File: src/rtl/sumador_drv_pkg.sv
// Shared types and constants for the sumador driver: FSM states, defaults and
// instruction field positions.
package sumador_drv_pkg;

    localparam int unsigned DefaultW  = 14;
    localparam int unsigned DefaultAW = 3;

    typedef enum logic [1:0] {
        StIdle,
        StRead,
        StIssue,
        StDone
    } state_e;

    // Field order from LSB upwards: rc, rb, ra, rd, oper.
    localparam int unsigned FieldRc   = 0;
    localparam int unsigned FieldRb   = 1;
    localparam int unsigned FieldRa   = 2;
    localparam int unsigned FieldRd   = 3;
    localparam int unsigned FieldOper = 4;
    localparam int unsigned OperWidth = 2;

    function automatic int unsigned instr_width(input int unsigned aw);
        return OperWidth + 4 * aw;
    endfunction

    function automatic int unsigned field_lsb(input int unsigned aw, input int unsigned field);
        return field * aw;
    endfunction

    // Field bounds for the default 14-bit instruction word.
    localparam int unsigned RcLsb   = 0;
    localparam int unsigned RcMsb   = 2;
    localparam int unsigned RbLsb   = 3;
    localparam int unsigned RbMsb   = 5;
    localparam int unsigned RaLsb   = 6;
    localparam int unsigned RaMsb   = 8;
    localparam int unsigned RdLsb   = 9;
    localparam int unsigned RdMsb   = 11;
    localparam int unsigned OperLsb = 12;
    localparam int unsigned OperMsb = 13;

endpackage

File: src/rtl/sumador_drv_regfile.sv
// 2^AW x W register file: three asynchronous read ports, one write port,
// R0 hard-wired to zero, synchronous active-low clear.
module sumador_drv_regfile
    import sumador_drv_pkg::*;
#(
    parameter int unsigned W  = DefaultW,
    parameter int unsigned AW = DefaultAW
) (
    input  logic          clk,
    input  logic          rst_n,
    input  logic          we,
    input  logic [AW-1:0] waddr,
    input  logic [W-1:0]  wdata,
    input  logic [AW-1:0] raddr_a,
    input  logic [AW-1:0] raddr_b,
    input  logic [AW-1:0] raddr_c,
    output logic [W-1:0]  rdata_a,
    output logic [W-1:0]  rdata_b,
    output logic [W-1:0]  rdata_c
);

    localparam int unsigned Depth = 1 << AW;

    logic [W-1:0] mem [Depth];

    always_ff @(posedge clk) begin
        if (!rst_n) begin
            for (int i = 0; i < Depth; i++) begin
                mem[i] <= '0;
            end
        end else if (we && (waddr != '0)) begin
            mem[waddr] <= wdata;
        end
    end

    assign rdata_a = (raddr_a == '0) ? '0 : mem[raddr_a];
    assign rdata_b = (raddr_b == '0) ? '0 : mem[raddr_b];
    assign rdata_c = (raddr_c == '0) ? '0 : mem[raddr_c];

endmodule

File: src/rtl/sumador_driver.sv
// Sequential initiator for the combinational sumador: fetches three operands,
// drives one enable cycle, captures the result and writes it back.
module sumador_driver
    import sumador_drv_pkg::*;
#(
    parameter int unsigned W  = DefaultW,
    parameter int unsigned AW = DefaultAW
) (
    input  logic                       clk,
    input  logic                       rst_n,
    input  logic                       instr_valid,
    input  logic [OperWidth+4*AW-1:0]  instr,
    output logic                       instr_ready,
    input  logic                       ld_valid,
    input  logic [AW-1:0]              ld_addr,
    input  logic [W-1:0]               ld_data,
    output logic                       ld_ready,
    output logic [W-1:0]               a,
    output logic [W-1:0]               b,
    output logic [W-1:0]               c,
    output logic [1:0]                 oper,
    output logic                       en,
    input  logic [W-1:0]               res,
    output logic                       done,
    output logic [W-1:0]               result,
    output logic [15:0]                op_count
);

    localparam int unsigned IW       = instr_width(AW);
    localparam int unsigned RcLsbP   = field_lsb(AW, FieldRc);
    localparam int unsigned RbLsbP   = field_lsb(AW, FieldRb);
    localparam int unsigned RaLsbP   = field_lsb(AW, FieldRa);
    localparam int unsigned RdLsbP   = field_lsb(AW, FieldRd);
    localparam int unsigned OperLsbP = field_lsb(AW, FieldOper);

    state_e        state;
    logic [IW-1:0] instr_q;

    logic [AW-1:0] rd_addr;
    logic [AW-1:0] ra_addr;
    logic [AW-1:0] rb_addr;
    logic [AW-1:0] rc_addr;
    logic [1:0]    instr_oper;

    assign rd_addr    = instr_q[RdLsbP +: AW];
    assign ra_addr    = instr_q[RaLsbP +: AW];
    assign rb_addr    = instr_q[RbLsbP +: AW];
    assign rc_addr    = instr_q[RcLsbP +: AW];
    assign instr_oper = instr_q[OperLsbP +: OperWidth];

    logic          ld_accept;
    logic          writeback;
    logic          rf_we;
    logic [AW-1:0] rf_waddr;
    logic [W-1:0]  rf_wdata;
    logic [W-1:0]  rf_a;
    logic [W-1:0]  rf_b;
    logic [W-1:0]  rf_c;

    // Preload only happens in IDLE and writeback only in ISSUE, so the
    // single write port never sees both at once.
    assign ld_accept = (state == StIdle) && ld_valid;
    assign writeback = (state == StIssue);
    assign rf_we     = ld_accept || writeback;
    assign rf_waddr  = writeback ? rd_addr : ld_addr;
    assign rf_wdata  = writeback ? res : ld_data;

    sumador_drv_regfile #(
        .W  (W),
        .AW (AW)
    ) u_regfile (
        .clk     (clk),
        .rst_n   (rst_n),
        .we      (rf_we),
        .waddr   (rf_waddr),
        .wdata   (rf_wdata),
        .raddr_a (ra_addr),
        .raddr_b (rb_addr),
        .raddr_c (rc_addr),
        .rdata_a (rf_a),
        .rdata_b (rf_b),
        .rdata_c (rf_c)
    );

    always_ff @(posedge clk) begin
        if (!rst_n) begin
            state    <= StIdle;
            instr_q  <= '0;
            a        <= '0;
            b        <= '0;
            c        <= '0;
            oper     <= '0;
            en       <= 1'b0;
            done     <= 1'b0;
            result   <= '0;
            op_count <= '0;
        end else begin
            unique case (state)
                StIdle: begin
                    if (instr_valid) begin
                        instr_q <= instr;
                        state   <= StRead;
                    end
                end
                StRead: begin
                    a     <= rf_a;
                    b     <= rf_b;
                    c     <= rf_c;
                    oper  <= instr_oper;
                    en    <= 1'b1;
                    state <= StIssue;
                end
                StIssue: begin
                    // Full ISSUE cycle gives the combinational unit time to settle.
                    result <= res;
                    en     <= 1'b0;
                    done   <= 1'b1;
                    state  <= StDone;
                end
                StDone: begin
                    done     <= 1'b0;
                    op_count <= op_count + 16'd1;
                    state    <= StIdle;
                end
                default: begin
                    en    <= 1'b0;
                    done  <= 1'b0;
                    state <= StIdle;
                end
            endcase
        end
    end

    assign instr_ready = (state == StIdle);
    assign ld_ready    = (state == StIdle);

endmodule

File: config.mk
export PLATFORM = asap7
export DESIGN_NAME = sumador_driver
export DESIGN_NICKNAME = d
export VERILOG_FILES = /design/src/rtl/sumador_drv_pkg.sv /design/src/rtl/sumador_drv_regfile.sv /design/src/rtl/sumador_driver.sv
export SDC_FILE = /design/constraint.sdc
export NUM_CORES = 1
export LEC_CHECK = 0
export ABC_AREA = 0
export BUFFER_PORTS_ARGS = -buffer_cell BUFx2_ASAP7_75t_R
export CORE_UTILIZATION = 35
export CORNER = TC
export CTS_CLUSTER_SIZE = 24
export DETAILED_ROUTE_END_ITERATION = 6
export SYNTH_ARGS = -nofsm -noshare
export SYNTH_HDL_FRONTEND = slang
export SYNTH_SLANG_ARGS = --single-unit
File: constraint.sdc
# times in ps, capacitances in fF
create_clock -name clk -period 590 [get_ports clk]
set_input_delay 59 -clock clk [delete_from_list [all_inputs] [get_ports clk]]
set_output_delay 59 -clock clk [all_outputs]
set_load 0.5 [all_outputs]
Yosys cells after proc, flatten, opt, wreduce, memory -nomap -nowiden --
Memory sizes are Yosys's and may differ from the RTL's. A register that Yosys moved wholly into a read port is not among the register bits. Cells that the tools add are included.
Storage, ports and cells: bits in writable memories 112, logic and storage cells 50, memories kept 1, input bits 49, bits in registers 92, output and inout bits 78
Cells by class: multiplexer cells 22, add/sub/neg operators 1, equality and inequality tests 4, reductions and logical operators 12
Memories:
- u_regfile.mem | depth 8, bits a word 14, read ports 3, clocked after Yosys merged registers in 3, write ports 8, line sumador_drv_regfile.sv:24 | logic [W-1:0] mem [Depth];
Operator list (number):
- 14-bit two-way mux | 5
- 3-bit two-way mux | 8
- 16-bit by 1-bit adder with 16-bit output, second input constant | 1
- 14-bit OR reduction | 1
- 3-bit zero test | 3
- 2-bit case mux with 4 select lines | 1
- 1-bit two-way mux | 5
- 2-bit == test, second input constant | 2
- 1-bit case mux with 2 select lines | 2
- 2-bit nonzero test | 2
- 3-bit nonzero test | 1
- 2-bit by 1-bit == test with 1-bit output, second input constant | 1
- 1-bit logical AND | 2
- 2-bit zero test | 1
- 2-bit two-way mux | 1
- 2-bit inequality test, second input constant | 1
- 2-bit AND reduction | 1
- 1-bit logical OR | 1

Logic depth before layout (Yosys ltp) --
Gate-level depths: netlist of run 1.
depth after elaboration 9, gate-level depth with buffers 7, gate-level depth less buffers 5

By module --
From an unflattened synthesis of run 1, not the netlist that was laid out.
Second synthesis, totals: cells, all modules 1354, area total of the unflattened synthesis 167.976 µm²
By module, submodules not included:
- sumador_drv_regfile | instances 1, area an instance 111.012 µm², sequential area each 28.577 µm², cells an instance 898
- sumador_driver | instances 1, area an instance 56.964 µm², sequential area each 26.827 µm², cells an instance 456

Worst setup path after synthesis of run 1 --
No wires, ideal clock.
path kind register to register, start register state[0], end register op_count[14], cell stages (with the launch flop) 8, path buffers 2, clock period less this slack 295.4 ps, data arrival time 275.3 ps, data required time 569.9 ps, slack 294.6 ps, library setup time 20.1 ps, cell sequence DFFHQNx1 BUFx6f OR5x1 BUFx3 OR3x2 OR5x1 NAND2x1 AND3x2
On the way: word-level cells in the longest chain between the ends 1
RTL lines:
- start, declared | line sumador_driver.sv:36 | state_e state;
- start signal, assigned | line sumador_driver.sv:87 | state <= StIdle;
- start signal, assigned | line sumador_driver.sv:102 | state <= StRead;
- start signal, assigned | line sumador_driver.sv:111 | state <= StIssue;
- 2-bit == test | line sumador_driver.sv:98 | unique case (state)
- end signal, assigned | line sumador_driver.sv:122 | op_count <= op_count + 16'd1;
- end, declared | line sumador_driver.sv:26 | output logic [15:0] op_count
Every way passes these cells. A chain may end at the register's enable or synchronous reset.

==> results of run 1 <==
cells in the mapped netlist (all sizes together):
master / instances / area, um2
AO21: 261 / 22.8
DFFHQN: 199 / 58.0
INV: 188 / 8.22
AND2: 154 / 13.5
AND3: 129 / 11.3
BUF: 92 / 6.79
OA21: 88 / 8.98
AO221: 45 / 6.56
OAI22: 42 / 6.12
NAND2: 38 / 3.32
OA211: 17 / 1.98
OR3: 12 / 1.06
NOR2: 7 / 0.612
OR2: 5 / 0.437
OR4: 5 / 0.510
OAI21: 3 / 0.350
AO211: 2 / 0.467
AOI21: 2 / 0.233
OR5: 2 / 0.233
XNOR2: 2 / 0.321
AND4: 1 / 0.102
MAJ: 1 / 0.131
layout make-up:
class                           count  share of cell area [%]
Multi-Input combinational cell    816                    47.1
Sequential cell                   199                    34.6
Timing Repair Buffer              158                    7.09
Inverter                          188                    4.90
Tap cell                          152                    2.64
Clock buffer                       18                    2.08
Clock inverter                     14                    1.59
where the power goes:
part	switching [mW]	internal (mW)
Clock	0.171	0.139
Combinational	0.0976	0.100
Sequential	0.0174	0.421
Total	0.286	0.660
cell families after synthesis:
family,Yosys count
adder cells (fa/ha/maj),1
AO/OA/AOI/OAI,460
flip-flops,199
XOR/XNOR,2
AND/OR/NAND/NOR,353
buffers and inverters,280
critical path: cells and delay by family (launching register included):
kind	cells	cell delay, ps
buffers and inverters	2	110
flip-flops	1	97
AND/OR/NAND/NOR	1	81
AO/OA/AOI/OAI	2	69
path summary, 6_finish.rpt:
| kind | endpoint | slack (ps) | cells after the start |
|---|---|---|---|
| worst max-delay path | u_regfile.mem[1][8] | 208 | 5 |
| worst min register to register | b[8] | 52 | 1 |
| worst min-delay path | instr_q[13] | 15 | 3 |
| worst max register to register | u_regfile.mem[1][8] | 208 | 5 |
state kept, by name (all words and copies together) (netlist names), named ones only:
name / count
done: 1
a: 14
oper: 2
op_count: 16
instr_q: 14
c: 14
en: 1
result: 14
u_regfile.mem: 98
state: 2
b: 14
routing by layer:
layer	wire length, um	global-route usage (%)	vias up
M7	0	0	-
M6	0	0	0
M5	124	2.28	0
M4	443	2.88	93
M3	2140	20.1	857
M2	1720	23.3	6586
M1	-	-	4557
repair_timing:
action,CTS,global route
hold buffers,15,0
gates resized for setup,0,0
hold endpoints to repair,24,0
metrics by stage:
step                      hold WS, ps  area, um2  setup WS (ps)  utilization [%]
after global placement           52.0        161            219             37.6
after CTS                        8.83        168            208             39.3
after detailed placement         52.3        161            213             37.6
after floorplan                  50.6        152            295                -
final                            15.2        168            208             39.3
after global routing             9.50        168            190             39.3
==> results.cfg, run 1 <==
[clocking]
max-clock-path-buffers = 2
cts_tree = built
clock_latency_ps = 90
htree_levels = 4
root_buffer = BUFx4
clk_pin_slew_worst_paths_ps = 21
numCtsBuffers = 17
cts_sinks = 199
cts_setup_buffers = 0

[sta]
fin_skew_ps = 6.90
fin_tns_setup_ps = 0
period_minus_slack_ps = 382
setup_viol = 0
tightest_slew_ps = 242
maxSlewHeadroom_pct = 24.4
drv_slew = 0
period_share_pct = 64.7
rsz0062_at_grt = false
clock.fmax_ghz = 2.62
finalHoldViolCount = 0

[drt]
vias = 12100
wirelength_um = 4420
post_drt_wl_per_cell_um = 2.86
dr.first_iter.drc_count = 353
dr.pass1.iters = 4
viasPerCell = 7.83
ant_nets = 0
drc_errors = 0

[worst_setup_path]
regToRegStartpoint = state[1]
path_common_cell = AO21x1
start_kind = flip-flop
cp_max_fo = 18
crit_path_max_incr_delay_ps = 97
path_cells = INVx1 -> NAND2x1 -> BUFx3 -> AO21x1 -> AO21x1
cpMaxStageDelayCell = DFFHQNx1
cp.arrival_ps = 456
cp-end-kind = flip-flop
required_ps = 664
worstSetupPathType = reg -> reg
crit_start = state[1]

[die]
die_area_um2 = 522
core_um2 = 427
io_pins = 127
die_h_um = 22.8
start_util_pct = 35.6
rows = 76
die_w_um = 22.8

[final_layout]
layout_commonest_cell = AO21x1
final_nets = 1429
layout_common_cells = AO21x1, DFFHQNx1, INVx1
final_cells = 1545
multiInputGateArea_um2 = 79.1
area_growth_pct = 10.3
regArea_um2 = 58.0
drive_gt1_share_pct = 33.2
fillers = 2088
antenna_cells = 0

[grt]
grt_pass1_vias = 10800
grt_pass1_wl_um = 6420
gr-total-overflow = 0
grt_util_all_layers_pct = 10.0
grt_start_max_net_pins = 79

[yosys]
synthSimpleGateAreaFrac_pct = 20.4
synth_compound_area_share_pct = 31.3
syn_avg_cell_area_um2 = 0.117
synthCells = 1295
yosysSeqAreaShare_pct = 38.2
ys_ff_latch = 199
syn-cell-area_um2 = 152
synth-xor-area-share_pct = 0.211
synth_cell_type_count = 26
synth_comb_area_leader = compound AO/OA/AOI/OAI gates
synth_fa_ha_area_share_pct = 0.0863
syn-num-nets = 1344
ys_warn_count = 1

[run_status]
status = finished clean

[power]
power.density_mw_per_mm2 = 5640
irDropWorstVdd_v = 0.00240
p_leak_nw = 159
finalPower_mw = 0.947

[place]
portBuffers = 126
gp_congestion = 0.585
dp.cells = 1498
dp_hpwl_um = 2930

[flow_run]
max_cap_viol_count = 0

[worst_hold_path]
hp-start = instr[13]
min_path_type = in -> reg
No activity file was read; power rests on OpenSTA's default activity.
==> run 2: changes to the inputs <==
- clock period: 590 -> 320 ps (I/O delays scaled with it)
==> run 2 against run 1 <==
Clock skew up 1.2 ps. Clock power grew 110%. Register-to-register slack got worse by 200 ps. Die area unchanged. Critical path type unchanged. Largest power group unchanged.
==> results.cfg, run 2 (same netlist as run 1, synthesis figures left out) <==
[power]
p_leak_nw = 166
irDropWorstVdd_v = 0.00393
power.density_mw_per_mm2 = 10600

[final_layout]
reg.largest.list = u_regfile.mem x98, op_count x16
layout_commonest_cell = AO21x1
antenna_cells = 0
final_cells = 1601
drive_gt1_share_pct = 35.7
largest_reg_flops = 98
layout_common_cells = AO21x1, DFFHQNx1, INVx1
final_nets = 1486
area_growth_pct = 13.4
regMostFlops = u_regfile.mem
fillers = 2112

[worst_setup_path]
cp_max_fo = 14
cp.arrival_ps = 385
start_kind = flip-flop
worstSetupPathType = reg -> reg
required_ps = 395
r2r_cells = 5
cp-end-kind = flip-flop

[grt]
top_usage_layer = M2
gr-total-overflow = 0
grt_pass1_wl_um = 6020
grt_start_max_net_pins = 99
grt_util_all_layers_pct = 9.17
use_m4_pct = 2.82
m3_usage_pct = 18.7
grtUsagem2_pct = 21.0
grt_pass1_vias = 10900

[drt]
vias = 12000
viasPerCell = 7.51
dr.pass1.iters = 4
wirelength_um = 4010
drc_errors = 0
dr.first_iter.drc_count = 319
post_drt_wl_per_cell_um = 2.51
ant_nets = 0

[flow_run]
max_cap_viol_count = 0

[sta]
finalHoldViolCount = 0
setup_viol = 0
period_share_pct = 97.0
fin_skew_ps = 8.07
maxSlewHeadroom_pct = 51.0
drv_slew = 0
tightest_slew_ps = 157
clock.fmax_ghz = 3.22
rsz0062_at_grt = false
fin_tns_setup_ps = 0
setup_ws_ps = 9.69
period_minus_slack_ps = 310

[die]
die_area_um2 = 522
die_w_um = 22.8
core_um2 = 427
start_util_pct = 35.6
die_h_um = 22.8
rows = 76
io_pins = 127

[place]
dp_hpwl_um = 2890
portBuffers = 126
gp_congestion = 0.566
dp_slack_ps = 15.7
dp.cells = 1514

[clocking]
clock_latency_ps = 92
cts_sinks = 199
cts_tree = built
cts_setup_buffers = 0
holdBufCountCts = 55
max-clock-path-buffers = 2
cts_resized = 0
htree_levels = 4
numCtsBuffers = 17
clk_pin_slew_worst_paths_ps = 19
root_buffer = BUFx4

[run_status]
status = finished clean

[worst_hold_path]
min_path_type = in -> reg
hold_depth = 3
[run 2: layout make-up]
cell class | count | area, um2 | area share, %
multi-input combinational | 816 | 79.1 | 45.8
sequential | 199 | 58.0 | 33.7
timing repair buffer | 215 | 16.4 | 9.51
inverter | 188 | 8.22 | 4.77
clock buffer | 20 | 4.68 | 2.71
tap | 152 | 4.43 | 2.57
clock inverter | 11 | 1.62 | 0.939
[run 2: power breakdown]
part           internal [mW]  switching (mW)  leakage [nW]
Sequential             0.777          0.0269          43.9
Combinational          0.197           0.184           114
Clock                  0.335           0.302          8.70
[run 2: final timing paths]
check	from	slack, ps	end
worst min register to register	b[11]	52	b[11]
worst max register to register	state[1]	10	u_regfile.mem[1][8]
worst min-delay path	ld_data[12]	6	u_regfile.mem[4][12]
worst max-delay path	state[1]	10	u_regfile.mem[1][8]
[run 2: worst max-delay path, stage by stage, from the launching register on]
cell and delay, ps:
DFFHQNx1 59, INVx1 48, AO211x2 51, AO221x1 76, AND3x1 37, AO21x1 17
[run 2: per-stage QoR]
| stage | util (%) | instance area (um2) | power, mW | hold WS [ps] |
|---|---|---|---|---|
| 6_report | 40.4 | 172 | 1.82 | 5.99 |
| 2_1_floorplan | - | 152 | 1.13 | 42.7 |
| 3_5_place_dp | 38.0 | 162 | 1.20 | 52.2 |
| 3_3_place_gp | 38.0 | 162 | 1.20 | 51.9 |
| 5_1_grt | 40.4 | 172 | 1.87 | 0.573 |
| 4_1_cts | 40.4 | 172 | 1.83 | 1.41 |
[run 2: per-layer routing]
layer,wire length [um],up-vias
M1,-,4670
M2,1590,6570
M3,1980,687
M4,351,100
M5,88,0
M6,0,0
M7,0,-
==> run 3: changes to the inputs <==
- CTS_BUF_LIST: unset -> BUFx8_ASAP7_75t_R
- PLACE_DENSITY_LB_ADDON: unset -> 0.1
==> run 3 against run 2 <==
First-iteration DRC count is 5.0% lower. Largest cell class unchanged. Clock skew is 1.2 ps lower. Critical endpoint is now u_regfile.mem[5][10]. Worst hold slack gained 0.11 ps. Register-to-register slack better by 9 ps. Critical path depth is 1 higher. Worst setup slack improved by 9.3 ps.
==> results.cfg, run 3 (same netlist as run 1, synthesis figures left out) <==
[final_layout]
reg.largest.list = u_regfile.mem x98, op_count x16
layout_common_cells = AO21x1, DFFHQNx1, INVx1
fin_util_pct = 39.5
largest_reg_flops = 98
area_growth_pct = 10.9
layout_commonest_cell = AO21x1
regMostFlops = u_regfile.mem
final_nets = 1445
antenna_cells = 0
drive_gt1_share_pct = 33.9

[sta]
finalHoldViolCount = 0
period_share_pct = 94.1
setup_ws_ps = 19.0
fin_tns_setup_ps = 0
clock.fmax_ghz = 3.32
drv_slew = 0
maxSlewHeadroom_pct = 37.4
tightest_slew_ps = 200
period_minus_slack_ps = 301
fin_skew_ps = 6.87
setup_viol = 0
rsz0062_at_grt = false

[grt]
gr-total-overflow = 0
grt_util_all_layers_pct = 9.60
grt_start_max_net_pins = 73
grt_pass1_wl_um = 6200
grt_pass1_vias = 10800

[die]
core_um2 = 427
die_h_um = 22.8
die_w_um = 22.8
io_pins = 127
start_util_pct = 35.6
die_area_um2 = 522
rows = 76

[power]
p_leak_nw = 161
irDropWorstVdd_v = 0.00289
power.density_mw_per_mm2 = 9990
finalPower_mw = 1.69

[worst_setup_path]
cpMaxStageDelayCell = DFFHQNx1
worstSetupPathType = reg -> reg
cp.arrival_ps = 356
start_kind = flip-flop
cp.depth = 6
path_cells = INVx1 -> NAND2x1 -> AO221x1 -> BUFx3 -> AND3x1 -> AO21x1
crit_path_max_incr_delay_ps = 66
cp_num_buf_inv = 2
r2r_cells = 6
cp_max_fo = 14
path_delay_family = buffers and inverters
cp-end-kind = flip-flop
required_ps = 375

[flow_run]
max_cap_viol_count = 0

[worst_hold_path]
min_path_type = in -> reg
hold_depth = 3

[drt]
dr.pass1.iters = 6
ant_nets = 0
dr.first_iter.drc_count = 303
post_drt_wl_per_cell_um = 2.69
vias = 11600
m2_length_um = 1760
wl_m4_um = 261
viasPerCell = 7.41
drc_errors = 0
wl_m3_um = 2100
wirelength_um = 4190

[run_status]
status = finished clean

[clocking]
cts_sinks = 199
root_buffer = BUFx8
htree_levels = 4
holdBufCountCts = 16
cts_tree = built
cts_setup_buffers = 0
clock_latency_ps = 70
cts_resized = 0
numCtsBuffers = 17
max-clock-path-buffers = 2
clk_pin_slew_worst_paths_ps = 22

[place]
portBuffers = 126
dp_hpwl_um = 3010
gp_congestion = 0.584
dp_slack_ps = 19.3
## run 3: cell count changes in the layout (fill, tap and decap cells not counted), sizes merged
cell     change
BUF         -43
CKINVDC      +2
INV          +1
## run 3: worst paths after layout
kind / start / end / slack (ps)
min reg2reg: b[10] / b[10] / 52
min: instr_valid / state[0] / 6
max reg2reg: state[1] / u_regfile.mem[5][10] / 19
max: state[1] / u_regfile.mem[5][10] / 19
## run 3: layout make-up
type                       instances  area (um2)
clock buffer                      18        3.15
clock inverter                    14        2.26
timing repair buffer             174        13.6
tap                              152        4.43
fill                            2217         258
sequential                       199        58.0
inverter                         188        8.22
multi-input combinational        816        79.1
## run 3: layer usage
metal / share of wire, % / track usage, % / vias up
M1: - / - / 4589
M2: 42 / 21.8 / 6359
M3: 50 / 20.1 / 536
M4: 6.2 / 2.79 / 83
M5: 1.7 / 1.74 / 0
M6: 0 / 0 / 0
M7: 0 / 0 / -
## run 3: where the power goes
part	internal (mW)	switching, mW	leakage (nW)
clock	0.218	0.294	6.03
sequential	0.775	0.0264	43.9
combinational	0.189	0.183	111
total	1.18	0.504	161
## run 3: through the flow
stage	std cells	area, um2	hold WS, ps
6_report	1561	169	6.10
5_1_grt	1561	169	2.16
4_1_cts	1561	169	2.54
3_5_place_dp	1513	162	52.3
3_3_place_gp	1513	162	52.0
2_1_floorplan	1295	152	42.7
## run 3: tightest hold or removal path: stages
cell	delay (ps)
BUFx2	15
BUFx2	21
OA21x2	24
